$ cat src/rtl/id_imm_ext_pipe.sv
// ID-to-EX immediate stage: opcode-driven 16->32 bit immediate extension feeding
// a 2-entry valid/ready skid buffer. Define BRANCH_OFF_EN to add the out_br_off port.
module id_imm_ext_pipe (
  input  logic        clk,
  input  logic        rst_n,
  input  logic        in_valid,
  output logic        in_ready,
  input  logic [31:0] in_instr,
  input  logic        flush,
  output logic        out_valid,
  input  logic        out_ready,
  output logic [31:0] out_imm,
  output logic        out_is_imm,
  output logic        ext_sign
`ifdef BRANCH_OFF_EN
  ,
  output logic [31:0] out_br_off
`endif
);

  typedef enum logic [1:0] {
    EXT_NONE,
    EXT_SIGN,
    EXT_ZERO,
    EXT_UPPER
  } ext_mode_e;

  typedef struct packed {
    logic [31:0] imm;
    logic        is_imm;
    logic        sign;
`ifdef BRANCH_OFF_EN
    logic [31:0] br_off;
`endif
  } entry_t;

  logic [5:0] opcode;
  ext_mode_e  in_mode;
  entry_t     in_ent;

  // rs/rt fields are not consumed by the extender.
  logic unused_rs_rt;
  assign unused_rs_rt = ^in_instr[25:16];

  assign opcode = in_instr[31:26];

  always_comb begin
    unique case (opcode)
      6'h04, 6'h05,
      6'h08, 6'h09, 6'h0A, 6'h0B,
      6'h23, 6'h2B: in_mode = EXT_SIGN;
      6'h0C, 6'h0D, 6'h0E: in_mode = EXT_ZERO;
      6'h0F:               in_mode = EXT_UPPER;
      default:             in_mode = EXT_NONE;
    endcase
  end

  always_comb begin
    // NOTE: every field gets a default before the case so no latch is inferred.
    in_ent = '0;
    case (in_mode)
      EXT_SIGN: begin
        in_ent.imm    = {{16{in_instr[15]}}, in_instr[15:0]};
        in_ent.is_imm = 1'b1;
        in_ent.sign   = 1'b1;
      end
      EXT_ZERO: begin
        in_ent.imm    = {16'h0000, in_instr[15:0]};
        in_ent.is_imm = 1'b1;
      end
      EXT_UPPER: begin
        in_ent.imm    = {in_instr[15:0], 16'h0000};
        in_ent.is_imm = 1'b1;
      end
      default: ;
    endcase
`ifdef BRANCH_OFF_EN
    if (opcode == 6'h04 || opcode == 6'h05) begin
      in_ent.br_off = {{14{in_instr[15]}}, in_instr[15:0], 2'b00};
    end
`endif
  end

  // Main (M) drives the outputs; skid (S) catches the one input accepted
  // while M is stalled, so in_ready never depends on out_ready.
  logic   m_valid_q, m_valid_d;
  logic   s_valid_q, s_valid_d;
  entry_t m_q, m_d;
  entry_t s_q, s_d;

  logic accept;
  logic pop;

  assign in_ready = !s_valid_q;
  assign accept   = in_valid && in_ready;
  assign pop      = m_valid_q && out_ready;

  always_comb begin
    m_valid_d = m_valid_q;
    s_valid_d = s_valid_q;
    m_d       = m_q;
    s_d       = s_q;

    if (pop && s_valid_q) begin
      m_d       = s_q;
      m_valid_d = 1'b1;
      if (accept) begin
        s_d       = in_ent;
        s_valid_d = 1'b1;
      end else begin
        s_valid_d = 1'b0;
      end
    end else if (pop || !m_valid_q) begin
      if (accept) begin
        m_d       = in_ent;
        m_valid_d = 1'b1;
      end else begin
        m_valid_d = 1'b0;
      end
    end else if (accept) begin
      s_d       = in_ent;
      s_valid_d = 1'b1;
    end

    // Flush wins over any same-cycle accept or pop; payloads are don't-care.
    if (flush) begin
      m_valid_d = 1'b0;
      s_valid_d = 1'b0;
    end
  end

  // NOTE: payload registers are reset too, since the outputs must read zero out of reset.
  always_ff @(posedge clk or negedge rst_n) begin
    if (!rst_n) begin
      m_valid_q <= 1'b0;
      s_valid_q <= 1'b0;
      m_q       <= '0;
      s_q       <= '0;
    end else begin
      // NOTE: non-blocking assignments keep every register sampling pre-edge values.
      m_valid_q <= m_valid_d;
      s_valid_q <= s_valid_d;
      m_q       <= m_d;
      s_q       <= s_d;
    end
  end

  assign out_valid  = m_valid_q;
  assign out_imm    = m_q.imm;
  assign out_is_imm = m_q.is_imm;
  assign ext_sign   = m_q.sign;
`ifdef BRANCH_OFF_EN
  assign out_br_off = m_q.br_off;
`endif

endmodule

$ cat config.mk
export PLATFORM = ihp-sg13g2
export DESIGN_NAME = id_imm_ext_pipe
export DESIGN_NICKNAME = d
export VERILOG_FILES = /design/src/rtl/id_imm_ext_pipe.sv
export SDC_FILE = /design/constraint.sdc
export NUM_CORES = 1
export LEC_CHECK = 0
export ABC_AREA = 1
export BUFFER_PORTS_ARGS = -buffer_cell sg13g2_buf_2
export CORE_MARGIN = 35
export CORE_UTILIZATION = 33
export CTS_CLUSTER_DIAMETER = 120
export CTS_CLUSTER_SIZE = 8
export DETAILED_ROUTE_END_ITERATION = 10
export PLACE_DENSITY_LB_ADDON = 0.05
export SYNTH_ARGS = -nofsm -noshare
export SYNTH_HDL_FRONTEND = slang
export SYNTH_SLANG_ARGS = --single-unit
$ cat constraint.sdc
create_clock -name clk -period 1.16 [get_ports clk]
set_clock_uncertainty 0.15 [all_clocks]
set_input_delay 0.116 -clock clk [delete_from_list [all_inputs] [get_ports clk]]
set_output_delay 0.116 -clock clk [all_outputs]
set_load 0.02 [all_outputs]
==> metrics.cfg, run 1 <==
[sta]
hold_viol = 0
max_freq_mhz = 832
layout_worst_path_cycle_share_pct = 104
setup_slack_ns = -0.0416
period_minus_slack_ns = 1.20
drv_slew = 0
slew_headroom_pct = 90.3
drv_fanout = 1
tightest_slew_ns = 0.243
finalSetupViolations = 5
rsz0062_at_grt = yes

[placed_design]
dp_hpwl_mm = 12.9
place_inst = 572
gp_congestion = 0.504
placed_area_sq_um = 7730
placement.io_buffers = 62

[run]
drv_cap = 0

[yosys]
yosys-top-cells-area = dfrbpq_1 53%, nand2_1 16%, a21oi_1 9.6%
synth.most_common_cell = nand2_1
ys_seq_area_share_pct = 53.2
synth-xor-area-share_pct = 0
synth_simple_gate_area_share_pct = 28.4
synth_nets = 485
dominantRegCellSynth = dfrbpq_1
synth_top_cell_by_area = dfrbpq_1
synth.cell_area_sq_um = 6450
yosysUniqueCellTypes = 21
synth_top_area_share_pct = 53.2
syn_avg_cell_area_sq_um = 14.4
synth_compound_area_share_pct = 10.2
synth.ff_latch_count = 70
ys_warn_count = 1
syn-instance-count = 448
synthTopCellsByCount = 141 x nand2_1, 70 x dfrbpq_1, 68 x a21oi_1, 42 x inv_1, 36 x nor2_1
synth_mux_area_share_pct = 0.281
synth_comb_area_leader = simple AND/OR/NAND/NOR gates

[setup_path]
rr_endpoint = out_imm[13]
crit_path_max_fanout = 8
path_class = flop to flop
rr_worst_depth = 9
cp-end-kind = flop
arrival_ns = 1.23
r2r_slack_ns = -0.04
critPathLaunchType = flop
cp.required_ns = 1.19
regToRegStartpoint = s_valid_q

[global_route]
grt_antenna_before_repair = 0
track_usage_pct = 4.94
grt.busiest_layer = Metal2
gr-usage-metal4_pct = 0
grt_util_metal3_pct = 8.18
grt_pass1_vias = 3561
grt_max_degree = 17
overflow = 0
grt_pass1_wl_mm = 24.7
gr-usage-metal2_pct = 12.0

[min_path]
min-delay-start = in_valid
min_path_cells = 6
hold_path_end = s_q[25]
hold_class = primary input to flop

[drt]
ant_nets = 0
vias_per_cell = 5.30
drc_errors = 0
drtPass1Iterations = 4
via_count = 3305
wl_per_cell_microns = 26.0
routed_wl_mm = 16.3
drt_iter0_markers = 99

[pwr]
switching_share_pct = 19.0
seqPwrFrac_pct = 50.0
pwr-share-comb_pct = 11.5
ir_drop_mv = 31.3
power_switching_mw = 1.47
pwr-share-clk_pct = 38.6
power.internal_mw = 6.25
leakagePower_nw = 670
powerDensity_nw_per_um2 = 812

[floorplan]
start_util_pct = 33.9
die_x_microns = 210
io_pins = 73
die_h_microns = 210
die_area_sq_um = 44000
rows = 36
design.core.area_sq_um = 19000
taps = 0

[cts]
clk_latency_ns = 0.30
htree_levels = 4
cts_tree = built
cts_buffers = 17
clock_sinks = 70
clockBufferDepth = 2
path_clk_slew_ns = 0.03
cts_root_buf = buf_8

[final_layout]
layout-drive-gt1-share_pct = 34.0
fin_area_sq_um = 9500
instances_no_fill = 624
fin_util_pct = 50.0
area_growth_pct = 47.3
antenna_cells = 0
nNetsFinal = 653

[outcome]
violations = max-fanout violations, negative setup slack
status = finished with violations

==> layout make-up <==
cell class | instances | area (sq um)
fill | 1133 | 9510
sequential | 70 | 3430
multi-input combinational | 306 | 2760
timing repair buffer | 176 | 2250
clock buffer | 17 | 749
inverter | 45 | 256
clock inverter | 10 | 54.4
==> flip-flops by register name, indices dropped and copies added (netlist names) <==
name	cells
ext_sign	1
out_imm	32
s_q	34
s_valid_q	1
out_is_imm	1
out_valid	1
==> layout by cell type (no fill, tap or decap), types with 2 or more instances in the layout <==
cell type,count
a21oi_1,46
a21oi_2,22
a22oi_1,2
buf_1,42
buf_16,21
buf_2,75
buf_4,11
buf_8,25
dfrbpq_1,68
dfrbpq_2,2
dlygate4sd3_1,19
inv_1,51
inv_2,3
nand2_1,104
nand2_2,50
nand2b_1,2
nand3_1,21
nor2_1,36
nor2b_1,16
nor3_2,2
o21ai_1,2
==> cells by family after synthesis <==
kind of cell	count (synthesis)
muxes	1
and+or+nand+nor	233
AOI/OAI and AO/OA	72
buffers and inverters	72
DFF	70
==> stage by stage <==
step	setup slack [ns]	total power, mW	hold WS (ns)	setup TNS [ns]
finish	-0.0416	7.72	0.0614	-0.166
CTS	-0.0205	7.71	0.0347	-0.166
floorplan	0.0112	4.25	0.0187	0
global placement	-0.111	4.58	0.0892	-3.21
global route	-0.0935	7.98	0.0761	-2.54
detailed placement	-0.121	4.59	0.0907	-4.49
==> worst max-delay path: stages, from the launching register on <==
cell and delay (ns):
dfrbpq_2 0.19, nand3_1 0.11, o21ai_1 0.09, nand2_2 0.11
buf_4 0.10, buf_8 0.08, buf_4 0.09, a21oi_1 0.07
nand2_1 0.07, nand2_1 0.03
==> worst max path at each step <==
stage / start / depth (start not counted) / slack [ns] / to
floorplan: out_valid / 8 / 0.01 / out_imm[10]
global placement: in_instr[31] / 10 / -0.11 / out_imm[28]
detailed placement: in_instr[29] / 10 / -0.12 / out_imm[17]
CTS: s_valid_q / 8 / -0.02 / out_imm[8]
global route: s_valid_q / 8 / -0.09 / out_imm[8]
finish: s_valid_q / 9 / -0.04 / out_imm[13]
==> routing by layer <==
metal	part of all wire (%)	routed length (microns)
Metal2	54	8810
Metal4	0.31	50
Metal5	0	0
Metal3	46	7400
==> power groups by stage <==
stage	sequential, mW	clock (mW)	combinational [mW]
finish	3.86	2.98	0.884
global route	3.89	3.11	0.983
CTS	3.86	3.02	0.824
detailed placement	3.88	0	0.706
global placement	3.88	0	0.701
floorplan	3.90	0	0.344
==> timing repair <==
action,4_1_cts,5_1_grt
hold buffers,19,0
setup endpoints to repair,31,58
setup buffers,2,7
gates resized for setup,51,50
pin swaps,25,15
endpoints found under the hold margin,44,0
Note: power is estimated with default switching activity, not from simulation.
==> inputs of run 2 (changes only) <==
--- a/config.mk
+++ b/config.mk
@@ -5,8 +5,9 @@
 export SDC_FILE = /design/constraint.sdc
 export NUM_CORES = 1
 export LEC_CHECK = 0
-export ABC_AREA = 1
 export BUFFER_PORTS_ARGS = -buffer_cell sg13g2_buf_2
+export CELL_PAD_IN_SITES_DETAIL_PLACEMENT = 1
+export CELL_PAD_IN_SITES_GLOBAL_PLACEMENT = 1
 export CORE_MARGIN = 35
 export CORE_UTILIZATION = 33
 export CTS_CLUSTER_DIAMETER = 120
==> run 2 against run 1 <==
  * The flow finishes with violations (max-fanout violations)
  * Critical path type unchanged
  * Cell area fell by 2.8%
  * Worst setup slack better by 0.064 ns
  * Clock power about the same
  * Wire length is 10% higher
  * Critical endpoint is now s_q[12]
  * Highest routed layer unchanged
  * Synthesized cell count decreased by 4.2%
  * Critical path depth fell by 2
  * Sequential share of layout area increased by 1.0 points
  * Worst hold slack got worse by 0.0014 ns
  * Register-to-register slack better by 0.06 ns
==> metrics.cfg, run 2 <==
[global_route]
gr-usage-metal4_pct = 0  ; unchanged
grt_pass1_vias = 3915  ; was 3561
grt_pass1_wl_mm = 26.9  ; was 24.7 mm
grt.busiest_layer = Metal2  ; unchanged
grt_util_metal3_pct = 8.87  ; was 8.18%
gr-usage-metal2_pct = 12.4  ; was 12.0%
track_usage_pct = 5.24  ; was 4.94%
grt_antenna_before_repair = 0  ; unchanged
grt_max_degree = 17  ; unchanged
overflow = 0  ; unchanged

[setup_path]
critPathLaunchType = flop  ; unchanged
crit_chain = nand2b_1, buf_1, buf_2, nor2_2, buf_8, nand2_1, o21ai_1  ; was nand3_1, o21ai_1, nand2_2, buf_4, buf_8, buf_4, a21oi_1, nand2_1, nand2_1
cp.required_ns = 1.17  ; was 1.19 ns
cp-end-kind = flop  ; unchanged
arrival_ns = 1.15  ; was 1.23 ns
crit_family = buffers and inverters  ; was simple AND/OR/NAND/NOR gates
crit_slowest_cell = dfrbpq_2  ; unchanged
critical_path.max_stage_delay_ns = 0.20  ; was 0.19 ns
path_buf_inv = 3  ; unchanged
path_class = flop to flop  ; unchanged
crit_path_max_fanout = 8  ; unchanged

[yosys]
synth.cell_area_sq_um = 6750  ; was 6450 sq um
yosysUniqueCellTypes = 27  ; was 21
synth_nets = 466  ; was 485
synth_top_area_share_pct = 50.8  ; was 53.2%
synth_top_cell_by_area = dfrbpq_1  ; unchanged
synthTopCellsByCount = 70 x dfrbpq_1, 70 x nand2_1, 42 x o21ai_1, 37 x a22oi_1, 36 x inv_1  ; was 141 x nand2_1, 70 x dfrbpq_1, 68 x a21oi_1, 42 x inv_1, 36 x nor2_1
ys_warn_count = 1  ; unchanged
yosys-top-cells-area = dfrbpq_1 51%, nand2_1 7.5%, a22oi_1 5.9%  ; was dfrbpq_1 53%, nand2_1 16%, a21oi_1 9.6%
dominantRegCellSynth = dfrbpq_1  ; unchanged
synth.ff_latch_count = 70  ; unchanged
syn-instance-count = 429  ; was 448
syn_avg_cell_area_sq_um = 15.7  ; was 14.4 sq um
ys_seq_area_share_pct = 50.8  ; was 53.2%

[final_layout]
layout_commonest_cell = buf_2  ; was nand2_1
layout-drive-gt1-share_pct = 26.0  ; was 34.0%
fin_util_pct = 46.3  ; was 50.0%
instances_no_fill = 599  ; was 624
largest_reg_flops = 34  ; unchanged
largest_register = s_q  ; unchanged
final_cell_mix = 84 x buf_2, 68 x dfrbpq_1, 63 x nand2_1  ; was 104 x nand2_1, 75 x buf_2, 68 x dfrbpq_1
area_growth_pct = 36.8  ; was 47.3%
antenna_cells = 0  ; unchanged
nNetsFinal = 628  ; was 653

[cts]
clock_sinks = 70  ; unchanged
cts_root_buf = buf_8  ; unchanged
cts_buffers = 17  ; unchanged
htree_levels = 4  ; unchanged
clk_latency_ns = 0.29  ; was 0.30 ns
path_clk_slew_ns = 0.03  ; about the same
clockBufferDepth = 2  ; unchanged
cts_tree = built  ; unchanged

[pwr]
ir_drop_mv = 12.4  ; was 31.3 mV
powerDensity_nw_per_um2 = 837  ; was 812 nW/um^2
leakagePower_nw = 687  ; was 670 nW

[sta]
drv_fanout = 1  ; unchanged
hold_viol = 0  ; unchanged
setup-tns-final_ns = 0  ; was -0.166 ns
tightest_slew_ns = 0.234  ; was 0.243 ns
slew_headroom_pct = 90.7  ; was 90.3%
rsz0062_at_grt = yes  ; unchanged
holdWs_ns = 0.0600  ; was 0.0614 ns
layout_worst_path_cycle_share_pct = 98.1  ; was 104%
period_minus_slack_ns = 1.14  ; was 1.20 ns
drv_slew = 0  ; unchanged
max_freq_mhz = 879  ; was 832 MHz
finalSetupViolations = 0  ; was 5

[drt]
wl_per_cell_microns = 29.9  ; was 26.0 microns
drc_errors = 0  ; unchanged
drt_iter0_markers = 139  ; was 99
drtPass1Iterations = 4  ; unchanged
via_count = 3526  ; was 3305
routed_wl_mm = 17.9  ; was 16.3 mm
vias_per_cell = 5.89  ; was 5.30
ant_nets = 0  ; unchanged

[floorplan]
design.core.area_sq_um = 19900  ; was 19000 sq um
start_util_pct = 33.9  ; about the same
die_h_microns = 213  ; was 210 microns
rows = 37  ; was 36
die_area_sq_um = 45400  ; was 44000 sq um
die_x_microns = 213  ; was 210 microns
io_pins = 73  ; unchanged
taps = 0  ; unchanged

[placed_design]
dp_hpwl_mm = 14.1  ; was 12.9 mm
gp_congestion = 0.498  ; was 0.504
placement.io_buffers = 62  ; unchanged
place_inst = 544  ; was 572

[min_path]
hold_class = primary input to flop  ; unchanged

[run]
drv_cap = 0  ; unchanged

[outcome]
violations = max-fanout violations  ; was max-fanout violations, negative setup slack
status = finished with violations  ; unchanged

==> run 2: path summary, 6_finish.rpt <==
path	from	depth (start not counted)	slack, ns	end
hold reg to reg	s_q[0]	2	0.13	s_q[0]
hold / removal	out_ready	5	0.06	out_valid
min in group asynchronous	rst_n	2	0.31	out_imm[26]
setup reg to reg	out_valid	7	0.02	s_q[12]
setup / recovery	out_valid	7	0.02	s_q[12]
max in group asynchronous	rst_n	4	0.22	s_q[25]
==> run 2: final cells by class <==
class / count / area, sq um
Clock buffer: 17 / 749
Multi-Input combinational cell: 286 / 2760
Timing Repair Buffer: 180 / 2040
Fill cell: 1372 / 10700
Inverter: 36 / 196
Clock inverter: 10 / 54.4
Sequential cell: 70 / 3430
==> run 2: report_power, final <==
part | total (mW) | switching (mW) | internal [mW]
Clock | 2.96 | 0.874 | 2.09
Sequential | 3.83 | 0.133 | 3.69
Combinational | 0.939 | 0.507 | 0.432
==> run 2: logic make-up (layout without fill, tap and decap cells) <==
logic type	Yosys count	after routing	share of synthesized area, %
AOI/OAI and AO/OA	146	146	23.0
buffers and inverters	73	243	8.87
DFF	70	70	50.8
muxes	2	2	0.538
and+or+nand+nor	138	138	16.8
==> run 2: metal layers <==
layer / vias up / wire length, microns
Metal1: 1858 / -
Metal4: 0 / 110
Metal3: 16 / 8380
Metal5: - / 0
Metal2: 1652 / 9450
==> run 2: worst reg2reg max path: cells and delay by family, from the launching register on <==
kind                   cells  stage delay, ns
flip-flops                 1            0.20
buffers and inverters      3            0.29
AO/OA/AOI/OAI              1            0.09
AND/OR/NAND/NOR            3            0.28
==> run 2: through the flow <==
| stage | power, mW | area [sq um] | setup WS (ns) |
|---|---|---|---|
| 2_1_floorplan | 4.30 | 6750 | 0.00382 |
| 3_3_place_gp | 4.71 | 7910 | -0.0474 |
| 3_5_place_dp | 4.73 | 7910 | -0.0678 |
| 4_1_cts | 7.76 | 9020 | 0.00200 |
| 5_1_grt | 8.02 | 9230 | -0.0423 |
| 6_report | 7.73 | 9230 | 0.0224 |
==> run 2: what timing repair did <==
item,CTS,global route
endpoints found under the setup margin,14,54
setup buffers,1,9
gates cloned,0,0
pin swaps,0,27
gates resized for setup,4,23
endpoints found under the hold margin,50,0
hold buffers,18,0
==> inputs of run 3 (changes only) <==
==> constraint.sdc (replaced) <==
create_clock -name clk -period 1.16 [get_ports clk]
set_clock_uncertainty 0.15 [all_clocks]
set_input_delay 0.116 -clock clk [delete_from_list [all_inputs] [get_ports clk]]
set_output_delay 0.116 -clock clk [all_outputs]
set_load 0.05 [all_outputs]
==> run 3 against run 2 <==
  * The flow finishes with violations (max-fanout violations, negative setup slack)
  * Total power grew 2.5%
  * Utilization grew 0.42 points
  * Worst setup slack lost 0.051 ns
  * Global-route usage grew 0.12 points
  * Critical path type unchanged
  * Sequential cell count is the same
  * Critical path depth is the same
  * Via count grew 1.9%
  * Cell area grew 0.90%
  * Combinational power grew 19%
  * Register-to-register slack lost 0.05 ns
  * Wire length grew 1.2%
  * Clock-buffer cell count is the same
  * Highest routed layer unchanged
==> metrics.cfg, run 3 (synthesis gave the netlist of run 2 again) <==
[outcome]
status = finished with violations  ; unchanged
violations = max-fanout violations, negative setup slack  ; was max-fanout violations

[setup_path]
critPathLaunchType = flop  ; unchanged
path_class = flop to flop  ; unchanged
crit_chain = nand2b_2, buf_8, or2_1, buf_8, buf_8, a21oi_2, a22oi_1  ; was nand2b_1, buf_1, buf_2, nor2_2, buf_8, nand2_1, o21ai_1
path_buf_inv = 3  ; unchanged
cp.required_ns = 1.17  ; about the same
critical_path.max_stage_delay_ns = 0.20  ; about the same
crit_slowest_cell = dfrbpq_2  ; unchanged
arrival_ns = 1.20  ; was 1.15 ns
crit_family = buffers and inverters  ; unchanged
crit_path_max_fanout = 8  ; unchanged
cp-end-kind = flop  ; unchanged
path_common_cell = buf_8

[global_route]
grt_pass1_vias = 3950  ; was 3915
track_usage_pct = 5.36  ; was 5.24%
overflow = 0  ; unchanged
grt_max_degree = 17  ; unchanged
grt_pass1_wl_mm = 27.4  ; was 26.9 mm
grt_antenna_before_repair = 0  ; unchanged

[drt]
ant_nets = 0  ; unchanged
via_count = 3592  ; was 3526
vias_per_cell = 5.95  ; was 5.89
wl_per_cell_microns = 30.1  ; was 29.9 microns
wl_metal3_mm = 8.27  ; was 8.38 mm
drtPass1Iterations = 4  ; unchanged
dr.max_layer_used = Metal4  ; unchanged
wl_metal2_mm = 9.70  ; was 9.45 mm
drt_iter0_markers = 163  ; was 139
route.metal4.wl_microns = 188  ; was 110 microns
drc_errors = 0  ; unchanged
routed_wl_mm = 18.2  ; was 17.9 mm

[min_path]
hold_class = primary input to flop  ; unchanged

[sta]
period_minus_slack_ns = 1.19  ; was 1.14 ns
setup_slack_ns = -0.0290  ; was 0.0224 ns
drv_slew = 0  ; unchanged
layout_worst_path_cycle_share_pct = 102  ; was 98.1%
tightest_slew_ns = 0.245  ; was 0.234 ns
holdWs_ns = 0.0493  ; was 0.0600 ns
slew_headroom_pct = 90.2  ; was 90.7%
rsz0062_at_grt = yes  ; unchanged
drv_fanout = 1  ; unchanged
finalSetupViolations = 8  ; was 0
max_freq_mhz = 841  ; was 879 MHz
hold_viol = 0  ; unchanged

[cts]
cts_tree = built  ; unchanged
cts_buffers = 17  ; unchanged
clk_latency_ns = 0.29  ; about the same
clock_sinks = 70  ; unchanged
htree_levels = 4  ; unchanged
path_clk_slew_ns = 0.03  ; about the same
cts_root_buf = buf_8  ; unchanged
clockBufferDepth = 2  ; unchanged

[floorplan]
taps = 0  ; unchanged
design.core.area_sq_um = 19900  ; unchanged
die_x_microns = 213  ; unchanged
io_pins = 73  ; unchanged
rows = 37  ; unchanged
die_h_microns = 213  ; unchanged
die_area_sq_um = 45400  ; unchanged
start_util_pct = 33.9  ; unchanged

[pwr]
powerDensity_nw_per_um2 = 850  ; was 837 nW/um^2
ir_drop_mv = 11.1  ; was 12.4 mV
fin_total_pwr_mw = 7.92  ; was 7.73 mW
leakagePower_nw = 681  ; was 687 nW

[final_layout]
antenna_cells = 0  ; unchanged
instances_no_fill = 604  ; was 599
multiInputGateArea_sq_um = 2830  ; was 2760 sq um
largest_reg_flops = 34  ; unchanged
layout_commonest_cell = buf_2  ; unchanged
layout-drive-gt1-share_pct = 27.0  ; was 26.0%
nFillCells = 1369  ; was 1372
largest_register = s_q  ; unchanged
nNetsFinal = 633  ; was 628
ff_latch_area_sq_um = 3430  ; unchanged
area_growth_pct = 38.0  ; was 36.8%
final_cell_mix = 78 x buf_2, 68 x dfrbpq_1, 59 x nand2_1  ; was 84 x buf_2, 68 x dfrbpq_1, 63 x nand2_1
fin_area_sq_um = 9320  ; was 9230 sq um

[placed_design]
dp_hpwl_mm = 14.0  ; was 14.1 mm
placed_area_sq_um = 7930  ; was 7910 sq um
placement.io_buffers = 62  ; unchanged
place_inst = 552  ; was 544
place_ws_ns = -0.132  ; was -0.0678 ns
gp_congestion = 0.497  ; was 0.498

[run]
drv_cap = 0  ; unchanged

-- run 3: cell types whose count changed in the layout (fill, tap and decap cells not counted), sizes merged --
cell,change
buf,+6
dlygate4sd3,-1
-- run 3: metal layers --
layer	global-route usage, %	vias up
Metal3	8.87	41
Metal1	-	1865
Metal4	0	0
Metal5	0	-
Metal2	13.0	1686
-- run 3: layout make-up --
type                    count  share of cell area, %
clock inverters            10                  0.584
clock buffers              17                   8.04
inverters                  36                   2.10
multi-input cells         286                   30.3
repair buffers            185                   22.1
flip-flops and latches     70                   36.8
-- run 3: worst paths after layout --
path | slack (ns) | from | end | cells after the start
worst min register to register | 0.13 | s_q[15] | s_q[15] | 2
worst max register to register | -0.03 | s_valid_q | s_q[27] | 7
min in group asynchronous | 0.29 | rst_n | out_imm[27] | 2
max in group asynchronous | 0.16 | rst_n | out_imm[18] | 4
worst max-delay path | -0.03 | s_valid_q | s_q[27] | 7
worst min-delay path | 0.05 | in_valid | out_valid | 5
-- run 3: stage by stage --
| stage | utilization, % | TNS [ns] |
|---|---|---|
| floorplan | - | -0.502 |
| global placement | 39.7 | -0.880 |
| detailed placement | 39.8 | -3.18 |
| CTS | 45.6 | -0.0287 |
| global route | 46.7 | -1.16 |
| finish | 46.7 | -0.0768 |
-- run 3: worst min-delay path, cell delays in order --
cell	delay [ns]
buf_2	0.08
nand2b_2	0.06
buf_8	0.08
buf_8	0.06
a21oi_1	0.05
-- run 3: power by group --
group | internal [mW] | switching, mW
sequential | 3.69 | 0.125
clock | 2.09 | 0.894
combinational | 0.430 | 0.690
-- run 3: repair_timing --
item | 4_1_cts | 5_1_grt
setup endpoints to repair | 52 | 62
hold endpoints to repair | 48 | 0
gates resized for setup | 12 | 38
setup buffers | 5 | 3
hold buffers | 17 | 0
pin swaps | 4 | 20
